==> config.mk <==
export PLATFORM = ihp-sg13g2
export DESIGN_NAME = img_buf_ctrl
export DESIGN_NICKNAME = d
export VERILOG_FILES = /design/src/rtl/img_buf_ctrl.sv
export SDC_FILE = /design/constraint.sdc
export NUM_CORES = 1
export LEC_CHECK = 0
export BUFFER_PORTS_ARGS = -buffer_cell sg13g2_buf_2
export CAP_MARGIN = 10
export CELL_PAD_IN_SITES_DETAIL_PLACEMENT = 1
export CELL_PAD_IN_SITES_GLOBAL_PLACEMENT = 1
export CORE_UTILIZATION = 49
export CTS_CLUSTER_DIAMETER = 120
export DETAILED_ROUTE_END_ITERATION = 10
export PLACE_DENSITY_LB_ADDON = 0.15
export SLEW_MARGIN = 20
export SYNTH_ARGS = -nofsm -noshare
export SYNTH_HDL_FRONTEND = slang
export SYNTH_SLANG_ARGS = --single-unit
export TNS_END_PERCENT = 10
==> constraint.sdc <==
create_clock -name clk -period 2.2 [get_ports clk]
set_input_delay 0.11 -clock clk [delete_from_list [all_inputs] [get_ports clk]]
set_output_delay 0.11 -clock clk [all_outputs]
set_load 0.01 [all_outputs]
==> src/rtl/img_buf_ctrl.sv <==
`default_nettype none
// +--------------------------------------------------------------------------+
// | img_buf_ctrl : frame sequencer gating the pixel handshake into the       |
// |                3-line buffer and issuing per-line / end-of-frame strobes |
// | Revision     : 1.0                                                       |
// +--------------------------------------------------------------------------+
module img_buf_ctrl #(
   parameter int IMG_W         = 640,
   parameter int IMG_H         = 480,
   parameter int OUT_PER_FRAME = (IMG_H - 2) * IMG_W,
   parameter int TIMEOUT       = 4096
) (
   input  logic        clk,
   input  logic        rst,
   input  logic        start,
   input  logic        abort,
   input  logic        src_vld,
   output logic        src_rdy,
   input  logic [23:0] src_data,
   output logic        buf_vld,
   input  logic        buf_rdy,
   output logic [23:0] buf_data,
   output logic        line,
   output logic        done,
   input  logic        out_ok,
   output logic        busy,
   output logic        err_timeout,
   output logic [15:0] frame_cnt
);

   localparam int c_col_w = $clog2(IMG_W);
   localparam int c_row_w = $clog2(IMG_H);
   localparam int c_tmr_w = $clog2(TIMEOUT + 1);

   localparam logic [c_col_w-1:0] c_col_last  = c_col_w'(IMG_W - 1);
   localparam logic [c_row_w-1:0] c_row_last  = c_row_w'(IMG_H - 1);
   localparam logic [c_tmr_w-1:0] c_tmr_lim   = c_tmr_w'(TIMEOUT);
   localparam logic [19:0]        c_out_total = 20'(OUT_PER_FRAME);
   localparam logic [19:0]        c_out_max   = 20'hFFFFF;

   typedef enum logic [1:0] {
      S_IDLE  = 2'd0,
      S_RUN   = 2'd1,
      S_DRAIN = 2'd2,
      S_DONE  = 2'd3
   } state_t;

   state_t               state_q;
   logic [c_col_w-1:0]   col_q;
   logic [c_row_w-1:0]   row_q;
   logic [19:0]          out_cnt_q;
   logic [c_tmr_w-1:0]   tmr_q;
   logic                 line_q;
   logic                 done_q;
   logic                 busy_q;
   logic                 err_q;
   logic [15:0]          frame_q;
   logic                 abort_pend_q;
   logic                 aborted_q;

   logic                 w_gate;
   logic                 w_acc;
   logic                 w_col_wrap;
   logic                 w_abort_eff;

   // The line cycle is held closed so the pixel after the wrap is not lost
   // while the buffer resets its write address.
   assign w_gate      = (state_q == S_RUN) & ~line_q;
   assign src_rdy     = buf_rdy & w_gate;
   assign buf_vld     = src_vld & w_gate;
   assign buf_data    = src_data;
   assign w_acc       = src_vld & src_rdy;
   assign w_col_wrap  = w_acc & (col_q == c_col_last);
   assign w_abort_eff = abort | abort_pend_q;

   assign line        = line_q;
   assign done        = done_q;
   assign busy        = busy_q;
   assign err_timeout = err_q;
   assign frame_cnt   = frame_q;

   always_ff @(posedge clk) begin
      if (rst) begin
         state_q      <= S_IDLE;
         col_q        <= '0;
         row_q        <= '0;
         out_cnt_q    <= '0;
         tmr_q        <= '0;
         line_q       <= 1'b0;
         done_q       <= 1'b0;
         busy_q       <= 1'b0;
         err_q        <= 1'b0;
         frame_q      <= '0;
         abort_pend_q <= 1'b0;
         aborted_q    <= 1'b0;
      end else begin
         if ((state_q != S_IDLE) && out_ok && (out_cnt_q != c_out_max)) begin
            out_cnt_q <= out_cnt_q + 20'd1;
         end
         case (state_q)
            S_IDLE: begin
               if (start) begin
                  state_q      <= S_RUN;
                  busy_q       <= 1'b1;
                  col_q        <= '0;
                  row_q        <= '0;
                  out_cnt_q    <= '0;
                  err_q        <= 1'b0;
                  line_q       <= 1'b0;
                  abort_pend_q <= 1'b0;
                  aborted_q    <= 1'b0;
               end
            end
            S_RUN: begin
               if (w_acc) begin
                  col_q <= w_col_wrap ? '0 : col_q + 1'b1;
               end
               line_q <= w_col_wrap;
               if (line_q) begin
                  row_q <= (row_q == c_row_last) ? '0 : row_q + 1'b1;
                  if (w_abort_eff) begin
                     state_q      <= S_DONE;
                     done_q       <= 1'b1;
                     aborted_q    <= 1'b1;
                     abort_pend_q <= 1'b0;
                  end else if (row_q == c_row_last) begin
                     state_q <= S_DRAIN;
                     tmr_q   <= '0;
                  end
               end else if (w_abort_eff) begin
                  // An abort landing on a line-completing pixel lets the line strobe out first.
                  if (w_col_wrap) begin
                     abort_pend_q <= 1'b1;
                  end else begin
                     state_q   <= S_DONE;
                     done_q    <= 1'b1;
                     aborted_q <= 1'b1;
                  end
               end
            end
            S_DRAIN: begin
               if (abort) begin
                  state_q   <= S_DONE;
                  done_q    <= 1'b1;
                  aborted_q <= 1'b1;
               end else if (out_cnt_q == c_out_total) begin
                  state_q <= S_DONE;
                  done_q  <= 1'b1;
               end else if (tmr_q == c_tmr_lim) begin
                  state_q <= S_DONE;
                  done_q  <= 1'b1;
                  err_q   <= 1'b1;
               end else begin
                  tmr_q <= tmr_q + 1'b1;
               end
            end
            S_DONE: begin
               state_q <= S_IDLE;
               done_q  <= 1'b0;
               busy_q  <= 1'b0;
               if (!aborted_q) begin
                  frame_q <= frame_q + 16'd1;
               end
            end
            default: state_q <= S_IDLE;
         endcase
      end
   end

endmodule
`default_nettype wire

==> flow_summary.json, run 1 <==
{
  "drc": 0,
  "grt_pass1_wl_mm": 20.68,
  "final_core_util_pct": 56.47,
  "maxSlewHeadroom_pct": 83.34,
  "vias": 3218,
  "port_buffers": 28,
  "combPwrFrac_pct": 13.0,
  "final.min_clock_period_ns": 1.664,
  "p_clk_share_pct": 27.5,
  "start_util_pct": 50.90,
  "tap_cells": 0,
  "drv_slew": 0,
  "cp.required_ns": 2.42,
  "reg2reg_to": "state_q[0]",
  "startpoint_type": "flop",
  "layout-drive-gt1-share_pct": 9.091,
  "yosysTopAreaCell": "dfrbpq_1",
  "p_sw_share_pct": 20.49,
  "period_share_pct": 75.65,
  "yosysSeqAreaShare_pct": 48.45,
  "seqPwrFrac_pct": 59.5,
  "grt_pass1_vias": 3516,
  "outcome": "finished with violations",
  "max_freq_mhz": 600.9,
  "grt-ovfl-total": 0,
  "rsz0062_at_grt": "false",
  "htree_levels": 4,
  "p_sw_mw": 0.6906,
  "setup_viol": 0,
  "die_area_um2": 25670,
  "cts_hold_buffers": 0,
  "cts_num_sinks": 76,
  "reg2reg_depth": 7,
  "endpoint_kind": "flop",
  "fin_worst_skew_ns": 0.004027,
  "yosysWarnings": 1,
  "vdd_drop_max_mv": 5.977,
  "drt_iter0_drc": 191,
  "path_clk_slew_ns": 0.03,
  "insertion_delay_ns": 0.34,
  "whs_path_depth": 5,
  "drv_fanout": 1,
  "antenna_left": 0,
  "place_area_um2": 8110,
  "die_x_um": 160.2,
  "drt_pre_antenna_iters": 4,
  "synth_top_area_share_pct": 48.45,
  "num_io_pins": 77,
  "cts_resized": 0,
  "fin_area_um2": 8524,
  "synth_seq_cells": 76,
  "detail_route.wirelength_mm": 12.57,
  "pwr_density_cell_nw_per_um2": 395.4,
  "rrSetupSlack_ns": 0.54,
  "critPathMaxFanout": 8,
  "syn_inst": 481,
  "hold_class": "primary input to flop",
  "cts_max_path_buffers": 2,
  "critPathKind": "flop to flop",
  "grt_usage_pct": 6.900,
  "hpwlAfterDp_mm": 9.623,
  "ys_types": 34,
  "vias_per_cell": 5.626,
  "wl_per_cell_um": 21.97,
  "holdPathEnd": "col_q[0]",
  "fp-row-count": 32,
  "antenna_found_initial": 0,
  "synth_ff_type": "dfrbpq_1",
  "synth_area_um2": 7684,
  "hold_violations": 0,
  "drv_cap": 0,
  "cts_tree": "done",
  "violations": "fanout limit",
  "grt_max_degree": 17,
  "gp_congestion": 0.4841,
  "finalNetCount": 601,
  "cp.arrival_ns": 1.88,
  "cts_made_buffers": 17,
  "internal_power_mw": 2.679,
  "die_y_um": 160.2,
  "coreArea_um2": 15100,
  "root_buffer": "buf_4",
  "min_from": "buf_rdy",
  "nFillCells": 1057,
  "power.leakage_nw": 380.5,
  "worstReg2RegStart": "state_q[1]",
  "cts_setup_buffers": 0,
  "ys_top_cells_by_area": "dfrbpq_1 48%, nor2_1 7.0%, xnor2_1 5.3%",
  "antennaDiodeCount": 0,
  "synth_area_per_cell_um2": 15.98,
  "worstMarginPinSlew_ns": 0.4177,
  "syn_to_final_growth_pct": 10.93,
  "tns_ns": 0
}
## routing by layer
| layer | global-route usage, % | wire, µm | vias to the layer above |
|---|---|---|---|
| Metal2 | 17.71 | 7065 | 1438 |
| Metal5 | 0 | 0 | - |
| Metal3 | 10.54 | 5318 | 42 |
| Metal4 | 0.2293 | 182 | 0 |
| Metal1 | - | - | 1738 |
## worst max-delay path, cell delays in order (launching register included)
cell and delay [ns]:
dfrbpq_1 0.18, buf_1 0.14, buf_1 0.17, nand2b_1 0.16, nor3_1 0.17, nand4_1 0.36, nand4_1 0.17, mux2_1 0.19
## cell usage after synthesis (2+ instances only)
library cell  instances
dfrbpq_1             76
and3_1                5
or3_1                 5
nand4_1              13
nand2_1              40
and2_1               11
a21oi_1              21
inv_1                19
nand2b_1             12
or4_1                 2
a21o_1                2
mux2_1                5
nor3_1               18
nor2b_1              10
o21ai_1              13
buf_1                38
xor2_1               23
nor4_2                4
nand3_1              20
buf_4                 4
and4_1                2
a22oi_1               4
nor2_1               74
nor4_1               14
or2_1                 3
buf_2                 3
buf_8                 6
xnor2_1              28
## power by group through the flow
stage | Combinational (mW) | Sequential [mW] | Clock, mW
after detailed placement | 0.436 | 2.03 | 0
final | 0.438 | 2.01 | 0.926
after global placement | 0.428 | 2.02 | 0
after CTS | 0.441 | 2.01 | 0.948
after global routing | 0.495 | 2.01 | 1.01
after floorplan | 0.412 | 2.01 | 0
## per-stage QoR
step,instances,hold slack (ns),worst slack (ns),total power [mW]
floorplan,556,0.2645,0.8627,2.422
global placement,551,0.2200,0.5709,2.451
detailed placement,551,0.2200,0.5498,2.463
CTS,572,0.04829,0.5376,3.395
global route,572,0.05162,0.3836,3.515
finish,572,0.05767,0.5357,3.370
## state kept, by name (all words and copies together), names as in the netlist
register / cells
abort_pend_q: 1
aborted_q: 1
busy: 1
col_q: 10
done: 1
err_timeout: 1
frame_cnt: 16
line: 1
out_cnt_q: 20
row_q: 9
state_q: 2
tmr_q: 13
## placed cells by master, fill, tap and decap left out, types with 2 or more instances in the layout
master and n:
a22oi_1 4, or2_1 3, nand2_1 40, inv_1 23, nand2b_1 12, a21o_1 2, xor2_1 23, nand3_1 20
and2_1 11, dfrbpq_1 76, nor4_2 4, nor2b_1 10, or4_1 2, mux2_1 5, or3_1 5, xnor2_1 28
nor3_1 18, and4_1 2, buf_1 18, buf_8 16, and3_1 5, nor2_1 74, tiehi 76, buf_2 28
a21oi_1 21, nand4_1 13, o21ai_1 13, nor4_1 14
## kinds of logic (layout without fill, tap and decap cells)
group	after synthesis	count (layout)	synth area share (%)
XOR/XNOR	51	51	9.634
other	1	76	0.09445
AND/OR/NAND/NOR	237	237	27.65
AO/OA/AOI/OAI	41	41	5.098
multiplexers	5	5	1.181
flip-flops	76	76	48.45
buffers and inverters	70	86	7.887
## worst max path at each step
stage | from | end | slack, ns | cells past startpoint
floorplan | line | tmr_q[12] | 0.86 | 9
global placement | state_q[1] | state_q[0] | 0.57 | 7
detailed placement | state_q[1] | state_q[0] | 0.55 | 7
CTS | state_q[1] | state_q[0] | 0.54 | 7
global route | state_q[1] | state_q[0] | 0.38 | 7
finish | state_q[1] | state_q[0] | 0.54 | 7
## layout make-up
| class | count | area, µm² | area share [%] |
|---|---|---|---|
| sequential | 76 | 3723 | 43.68 |
| inverter | 19 | 103.4 | 1.213 |
| timing repair buffer | 46 | 384.7 | 4.513 |
| multi-input combinational | 334 | 3348 | 39.27 |
| clock inverter | 4 | 21.77 | 0.2554 |
| tie | 76 | 551.6 | 6.471 |
| clock buffer | 17 | 391.9 | 4.598 |
Note: power is estimated with default switching activity, not from simulation.
==> run 2: changes to the inputs <==
--- a/config.mk
+++ b/config.mk
@@ -9,7 +9,7 @@
 export CAP_MARGIN = 10
 export CELL_PAD_IN_SITES_DETAIL_PLACEMENT = 1
 export CELL_PAD_IN_SITES_GLOBAL_PLACEMENT = 1
-export CORE_UTILIZATION = 49
+export CORE_UTILIZATION = 45
 export CTS_CLUSTER_DIAMETER = 120
 export DETAILED_ROUTE_END_ITERATION = 10
 export PLACE_DENSITY_LB_ADDON = 0.15
==> constraint.sdc (replaced) <==
create_clock -name clk -period 1.6 [get_ports clk]
set_input_delay 0.08 -clock clk [delete_from_list [all_inputs] [get_ports clk]]
set_output_delay 0.08 -clock clk [all_outputs]
set_load 0.01 [all_outputs]
==> run 2 against run 1 <==
Effect of this change: the run still ends with fanout limit unresolved; clock power up 36%; sequential power increased by 37%; die area increased by 6.9%; global-route usage down 0.47 points; register-to-register slack got worse by 0.40 ns; routed wire length shrank 1.9%; fmax rose by 13%; via count is essentially flat; power grew 38%; core utilization shrank 4.8 points; critical endpoint is now tmr_q[10].
==> flow_summary.json, run 2 (synthesis gave the netlist of run 1 again) <==
{
  "vdd_drop_max_mv": 12.00,
  "root_buffer": "buf_4",
  "wl_per_cell_um": 21.03,
  "worstMarginPinSlew_ns": 0.3391,
  "detail_route.wirelength_mm": 12.33,
  "drt-metal2-wl_mm": 6.915,
  "path_buf_inv": 1,
  "drv_cap": 0,
  "antenna_left": 0,
  "largest_register_ff_count": 20,
  "cts_tree": "done",
  "place_area_um2": 8199,
  "crit_family": "simple AND/OR/NAND/NOR gates",
  "port_buffers": 28,
  "vias": 3219,
  "insertion_delay_ns": 0.33,
  "maxSlewHeadroom_pct": 86.47,
  "drv_slew": 0,
  "critical_path.startpoint": "row_q[3]",
  "grt_pass1_wl_mm": 20.89,
  "fin_worst_skew_ns": 0.003580,
  "p_clk_share_pct": 27.0,
  "rsz0062_at_grt": "false",
  "worstPathCellList": "nand3_1 -> or4_1 -> and2_1 -> or3_2 -> buf_2 -> or3_1 -> a21oi_1",
  "htree_levels": 4,
  "p_sw_share_pct": 20.23,
  "antennaDiodeCount": 0,
  "die_y_um": 165.7,
  "place_inst": 563,
  "gp_congestion": 0.4911,
  "finalNetCount": 615,
  "power.leakage_nw": 481.7,
  "coreArea_um2": 16720,
  "grt_usage_pct": 6.432,
  "cts_max_path_buffers": 2,
  "largest_register": "out_cnt_q",
  "start_util_pct": 45.96,
  "max_freq_mhz": 681.4,
  "endpoint_kind": "flop",
  "tns_ns": 0,
  "drt_pre_antenna_iters": 6,
  "instances_no_fill": 586,
  "place_ws_ns": 0.1353,
  "period_share_pct": 91.72,
  "hpwlAfterDp_mm": 9.756,
  "cts_made_buffers": 17,
  "die_x_um": 165.7,
  "critPathKind": "flop to flop",
  "grt-ovfl-total": 0,
  "drc": 0,
  "setup_viol": 0,
  "cts_num_sinks": 76,
  "final.min_clock_period_ns": 1.468,
  "crit_slowest_cell": "or4_1",
  "final_cell_mix": "76 x dfrbpq_1, 76 x tiehi, 74 x nor2_1",
  "die_area_um2": 27450,
  "path_clk_slew_ns": 0.03,
  "whs_path_depth": 5,
  "tap_cells": 0,
  "pwr_density_cell_nw_per_um2": 537.2,
  "min_from": "buf_rdy",
  "nFillCells": 1162,
  "outcome": "finished with violations",
  "layout-drive-gt1-share_pct": 9.215,
  "worstReg2RegStart": "row_q[3]",
  "vias_per_cell": 5.493,
  "hold_violations": 0,
  "reg2reg_to": "tmr_q[10]",
  "startpoint_type": "flop",
  "cp.required_ns": 1.81,
  "p_sw_mw": 0.9389,
  "max_stage_delay_ns": 0.26,
  "fin_ws_ns": 0.1324,
  "grt_max_degree": 17,
  "holdPathEnd": "col_q[0]",
  "drv_fanout": 1,
  "reg2reg_depth": 7,
  "violations": "fanout limit",
  "cp.arrival_ns": 1.67,
  "fin_area_um2": 8640,
  "combPwrFrac_pct": 13.5,
  "syn_to_final_growth_pct": 12.44,
  "seqPwrFrac_pct": 59.5,
  "wl_metal4_um": 130,
  "fp-row-count": 34,
  "internal_power_mw": 3.702,
  "grt_pass1_vias": 3481,
  "num_io_pins": 77,
  "dr_wl_metal3_mm": 5.279,
  "critPathMaxFanout": 8,
  "holdWs_ns": 0.03502,
  "hold_class": "primary input to flop",
  "antenna_found_initial": 0,
  "rrSetupSlack_ns": 0.13,
  "drt_iter0_drc": 131
}
-- run 2: cell count changes in the layout (fill, tap and decap cells not counted) --
cell | before | now
buf_1 | 18 | 30
buf_2 | 28 | 29
dlygate4sd3_1 | 0 | 1
nor2b_1 | 10 | 9
nor2b_2 | 0 | 1
-- run 2: layer usage --
metal	part of all wire [%]	up-vias	global-route usage, %
Metal1	-	1771	-
Metal5	0	-	0
Metal3	43	26	9.777
Metal4	1.1	0	0.01649
Metal2	56	1422	16.77
-- run 2: power groups by stage --
stage                     registers [mW]  logic (mW)  clock network, mW
after global routing                2.77       0.710               1.37
final                               2.76       0.625               1.26
after floorplan                     2.76       0.567                  0
after global placement              2.78       0.605                  0
after detailed placement            2.79       0.621                  0
after CTS                           2.76       0.627               1.30
-- run 2: repair_timing --
action | CTS | global route
resized for setup | 0 | 1
hold buffers | 1 | 0
setup endpoints to repair | 0 | 3
endpoints found under the hold margin | 2 | 0
setup buffers | 0 | 1
-- run 2: worst max path at each step --
stage                endpoint  cells past startpoint
detailed placement  tmr_q[10]                      7
floorplan           tmr_q[12]                      9
global route        tmr_q[10]                      7
finish              tmr_q[10]                      7
global placement     tmr_q[9]                      7
CTS                 tmr_q[10]                      7
-- run 2: per-stage QoR --
step	power, mW	utilization [%]
5_1_grt	4.849	51.68
2_1_floorplan	3.330	-
3_5_place_dp	3.407	49.04
3_3_place_gp	3.389	49.04
4_1_cts	4.685	51.62
6_report	4.641	51.68
-- run 2: worst register-to-register path: stages (launching register included) --
cell,delay [ns]
dfrbpq_1,0.21
nand3_1,0.15
or4_1,0.26
and2_1,0.15
or3_2,0.22
buf_2,0.13
or3_1,0.16
a21oi_1,0.08
-- run 2: layout make-up --
| class | count | area [µm²] | area share (%) |
|---|---|---|---|
| multi-input combinational | 334 | 3351 | 38.79 |
| tie | 76 | 551.6 | 6.384 |
| timing repair buffer | 60 | 497.1 | 5.754 |
| inverter | 19 | 103.4 | 1.197 |
| sequential | 76 | 3723 | 43.09 |
| clock inverter | 4 | 21.77 | 0.2520 |
| clock buffer | 17 | 391.9 | 4.536 |
==> run 3: changes to the inputs <==
--- a/config.mk
+++ b/config.mk
@@ -13,6 +13,7 @@
 export CTS_CLUSTER_DIAMETER = 120
 export DETAILED_ROUTE_END_ITERATION = 10
 export PLACE_DENSITY_LB_ADDON = 0.15
+export SETUP_SLACK_MARGIN = 0.4
 export SLEW_MARGIN = 20
 export SYNTH_ARGS = -nofsm -noshare
 export SYNTH_HDL_FRONTEND = slang
==> run 3 against run 2 <==
Effect of this change: the flow still finishes with violations (fanout limit); largest power group unchanged; power up 6.6%; largest cell class unchanged; highest routed layer unchanged; critical endpoint is now tmr_q[3]; count of clock-buffer cells in the layout up 10; fmax up 12%; cell area up 8.8%; routed wire length up 14%.
==> flow_summary.json, run 3 (synthesis gave the netlist of run 1 again) <==
{
  "dr_wl_metal3_mm": 5.655,
  "path_clk_slew_ns": 0.04,
  "violations": "fanout limit",
  "num_io_pins": 77,
  "instances_no_fill": 654,
  "nFillCells": 1171,
  "grt_pass1_vias": 3624,
  "grt_usage_pct": 7.063,
  "grt_max_degree": 17,
  "regArea_um2": 3774,
  "final_cell_mix": "86 x buf_1, 76 x tiehi, 73 x nor2_1",
  "place_ws_ns": 0.05773,
  "cts_max_path_buffers": 2,
  "maxSlewHeadroom_pct": 87.36,
  "antenna_left": 0,
  "critPathKind": "flop to flop",
  "p_clk_share_pct": 27.6,
  "multiInputGateArea_um2": 3496,
  "worstMarginPinSlew_ns": 0.3169,
  "layout-drive-gt1-share_pct": 18.04,
  "drt-metal2-wl_mm": 8.123,
  "cts_num_sinks": 76,
  "power.leakage_nw": 428.8,
  "vias": 3491,
  "p_sw_share_pct": 21.18,
  "htree_levels": 4,
  "port_buffers": 28,
  "die_x_um": 165.7,
  "fp-row-count": 34,
  "start_util_pct": 45.96,
  "critPathMaxFanout": 8,
  "combPwrFrac_pct": 16.4,
  "vdd_drop_max_mv": 8.447,
  "seqPwrFrac_pct": 55.9,
  "coreArea_um2": 16720,
  "hold_class": "primary input to flop",
  "antennaDiodeCount": 0,
  "cp.arrival_ns": 1.53,
  "period_share_pct": 81.95,
  "drt_iter0_drc": 163,
  "drv_fanout": 1,
  "final_common_cell": "buf_1",
  "cp.required_ns": 1.81,
  "detail_route.wirelength_mm": 14.00,
  "drc": 0,
  "setup_viol": 0,
  "p_sw_mw": 1.048,
  "place_inst": 563,
  "tns_ns": 0,
  "hold_violations": 0,
  "internal_power_mw": 3.899,
  "holdWs_ns": 0.03120,
  "final.min_clock_period_ns": 1.311,
  "largest_register": "out_cnt_q",
  "endpoint_kind": "flop",
  "root_buffer": "buf_4",
  "drv_cap": 0,
  "outcome": "finished with violations",
  "gp_congestion": 0.4901,
  "rsz0062_at_grt": "true",
  "antenna_found_initial": 0,
  "wl_per_cell_um": 21.41,
  "syn_to_final_growth_pct": 22.38,
  "cts_made_buffers": 17,
  "pwr_density_cell_nw_per_um2": 526.2,
  "max_freq_mhz": 762.7,
  "hpwlAfterDp_mm": 9.763,
  "die_y_um": 165.7,
  "fin_ws_ns": 0.2888,
  "cts_tree": "done",
  "grt-ovfl-total": 0,
  "startpoint_type": "flop",
  "wl_metal4_um": 223,
  "drt_pre_antenna_iters": 4,
  "vias_per_cell": 5.338,
  "drv_slew": 0,
  "grt_pass1_wl_mm": 22.94,
  "insertion_delay_ns": 0.34,
  "finalNetCount": 673,
  "largest_register_ff_count": 20,
  "die_area_um2": 27450,
  "tap_cells": 0,
  "fin_worst_skew_ns": 0.004912
}
run 3: cell count changes in the layout (fill, tap and decap cells not counted), sizes merged:
cell  delta
buf     +68
run 3: layout make-up:
type	count	area share, %
clock buffer	27	4.939
clock inverter	4	0.2315
inverter	19	1.138
tie	76	5.865
timing repair buffer	118	10.52
sequential	76	40.13
multi-input combinational	334	37.18
run 3: worst paths after layout:
| path | start | to | slack (ns) | cells past startpoint |
|---|---|---|---|---|
| setup / recovery | state_q[0] | tmr_q[3] | 0.29 | 8 |
| hold / removal | buf_rdy | col_q[0] | 0.03 | 5 |
| setup reg to reg | state_q[0] | tmr_q[3] | 0.29 | 8 |
| hold reg to reg | err_timeout | err_timeout | 0.29 | 2 |
run 3: timing repair:
action	4_1_cts	5_1_grt
cloned	0	0
setup buffers	43	16
hold endpoints to repair	2	0
pin swaps	20	11
hold buffers	1	0
resized for setup	39	26
endpoints found under the setup margin	69	69
run 3: stage by stage:
stage	power [mW]	instance area, µm²	util [%]
6_report	4.948	9404	56.25
4_1_cts	4.927	9199	55.03
5_1_grt	5.167	9404	56.25
3_5_place_dp	3.422	8205	49.08
2_1_floorplan	3.345	8246	-
3_3_place_gp	3.403	8205	49.08
run 3: power by group through the flow:
stage	Combinational [mW]	Sequential (mW)	Clock [mW]
global placement	0.607	2.80	0
floorplan	0.582	2.76	0
global route	0.901	2.77	1.49
detailed placement	0.620	2.80	0
CTS	0.754	2.77	1.40
finish	0.813	2.77	1.37
run 3: worst max-delay path, cell delays in order, from the launching register on:
cell      delay (ns)
dfrbpq_2        0.22
buf_8           0.10
nor2b_2         0.12
a22oi_1         0.12
buf_2           0.11
nor4_2          0.20
buf_1           0.12
nand3_1         0.11
a21oi_2         0.08
run 3: per-layer routing:
layer,vias up,GRT usage [%],share of wire [%]
Metal5,-,0,0
Metal4,0,0.01649,1.6
Metal3,44,9.939,40
Metal2,1546,19.47,58
Metal1,1901,-,-
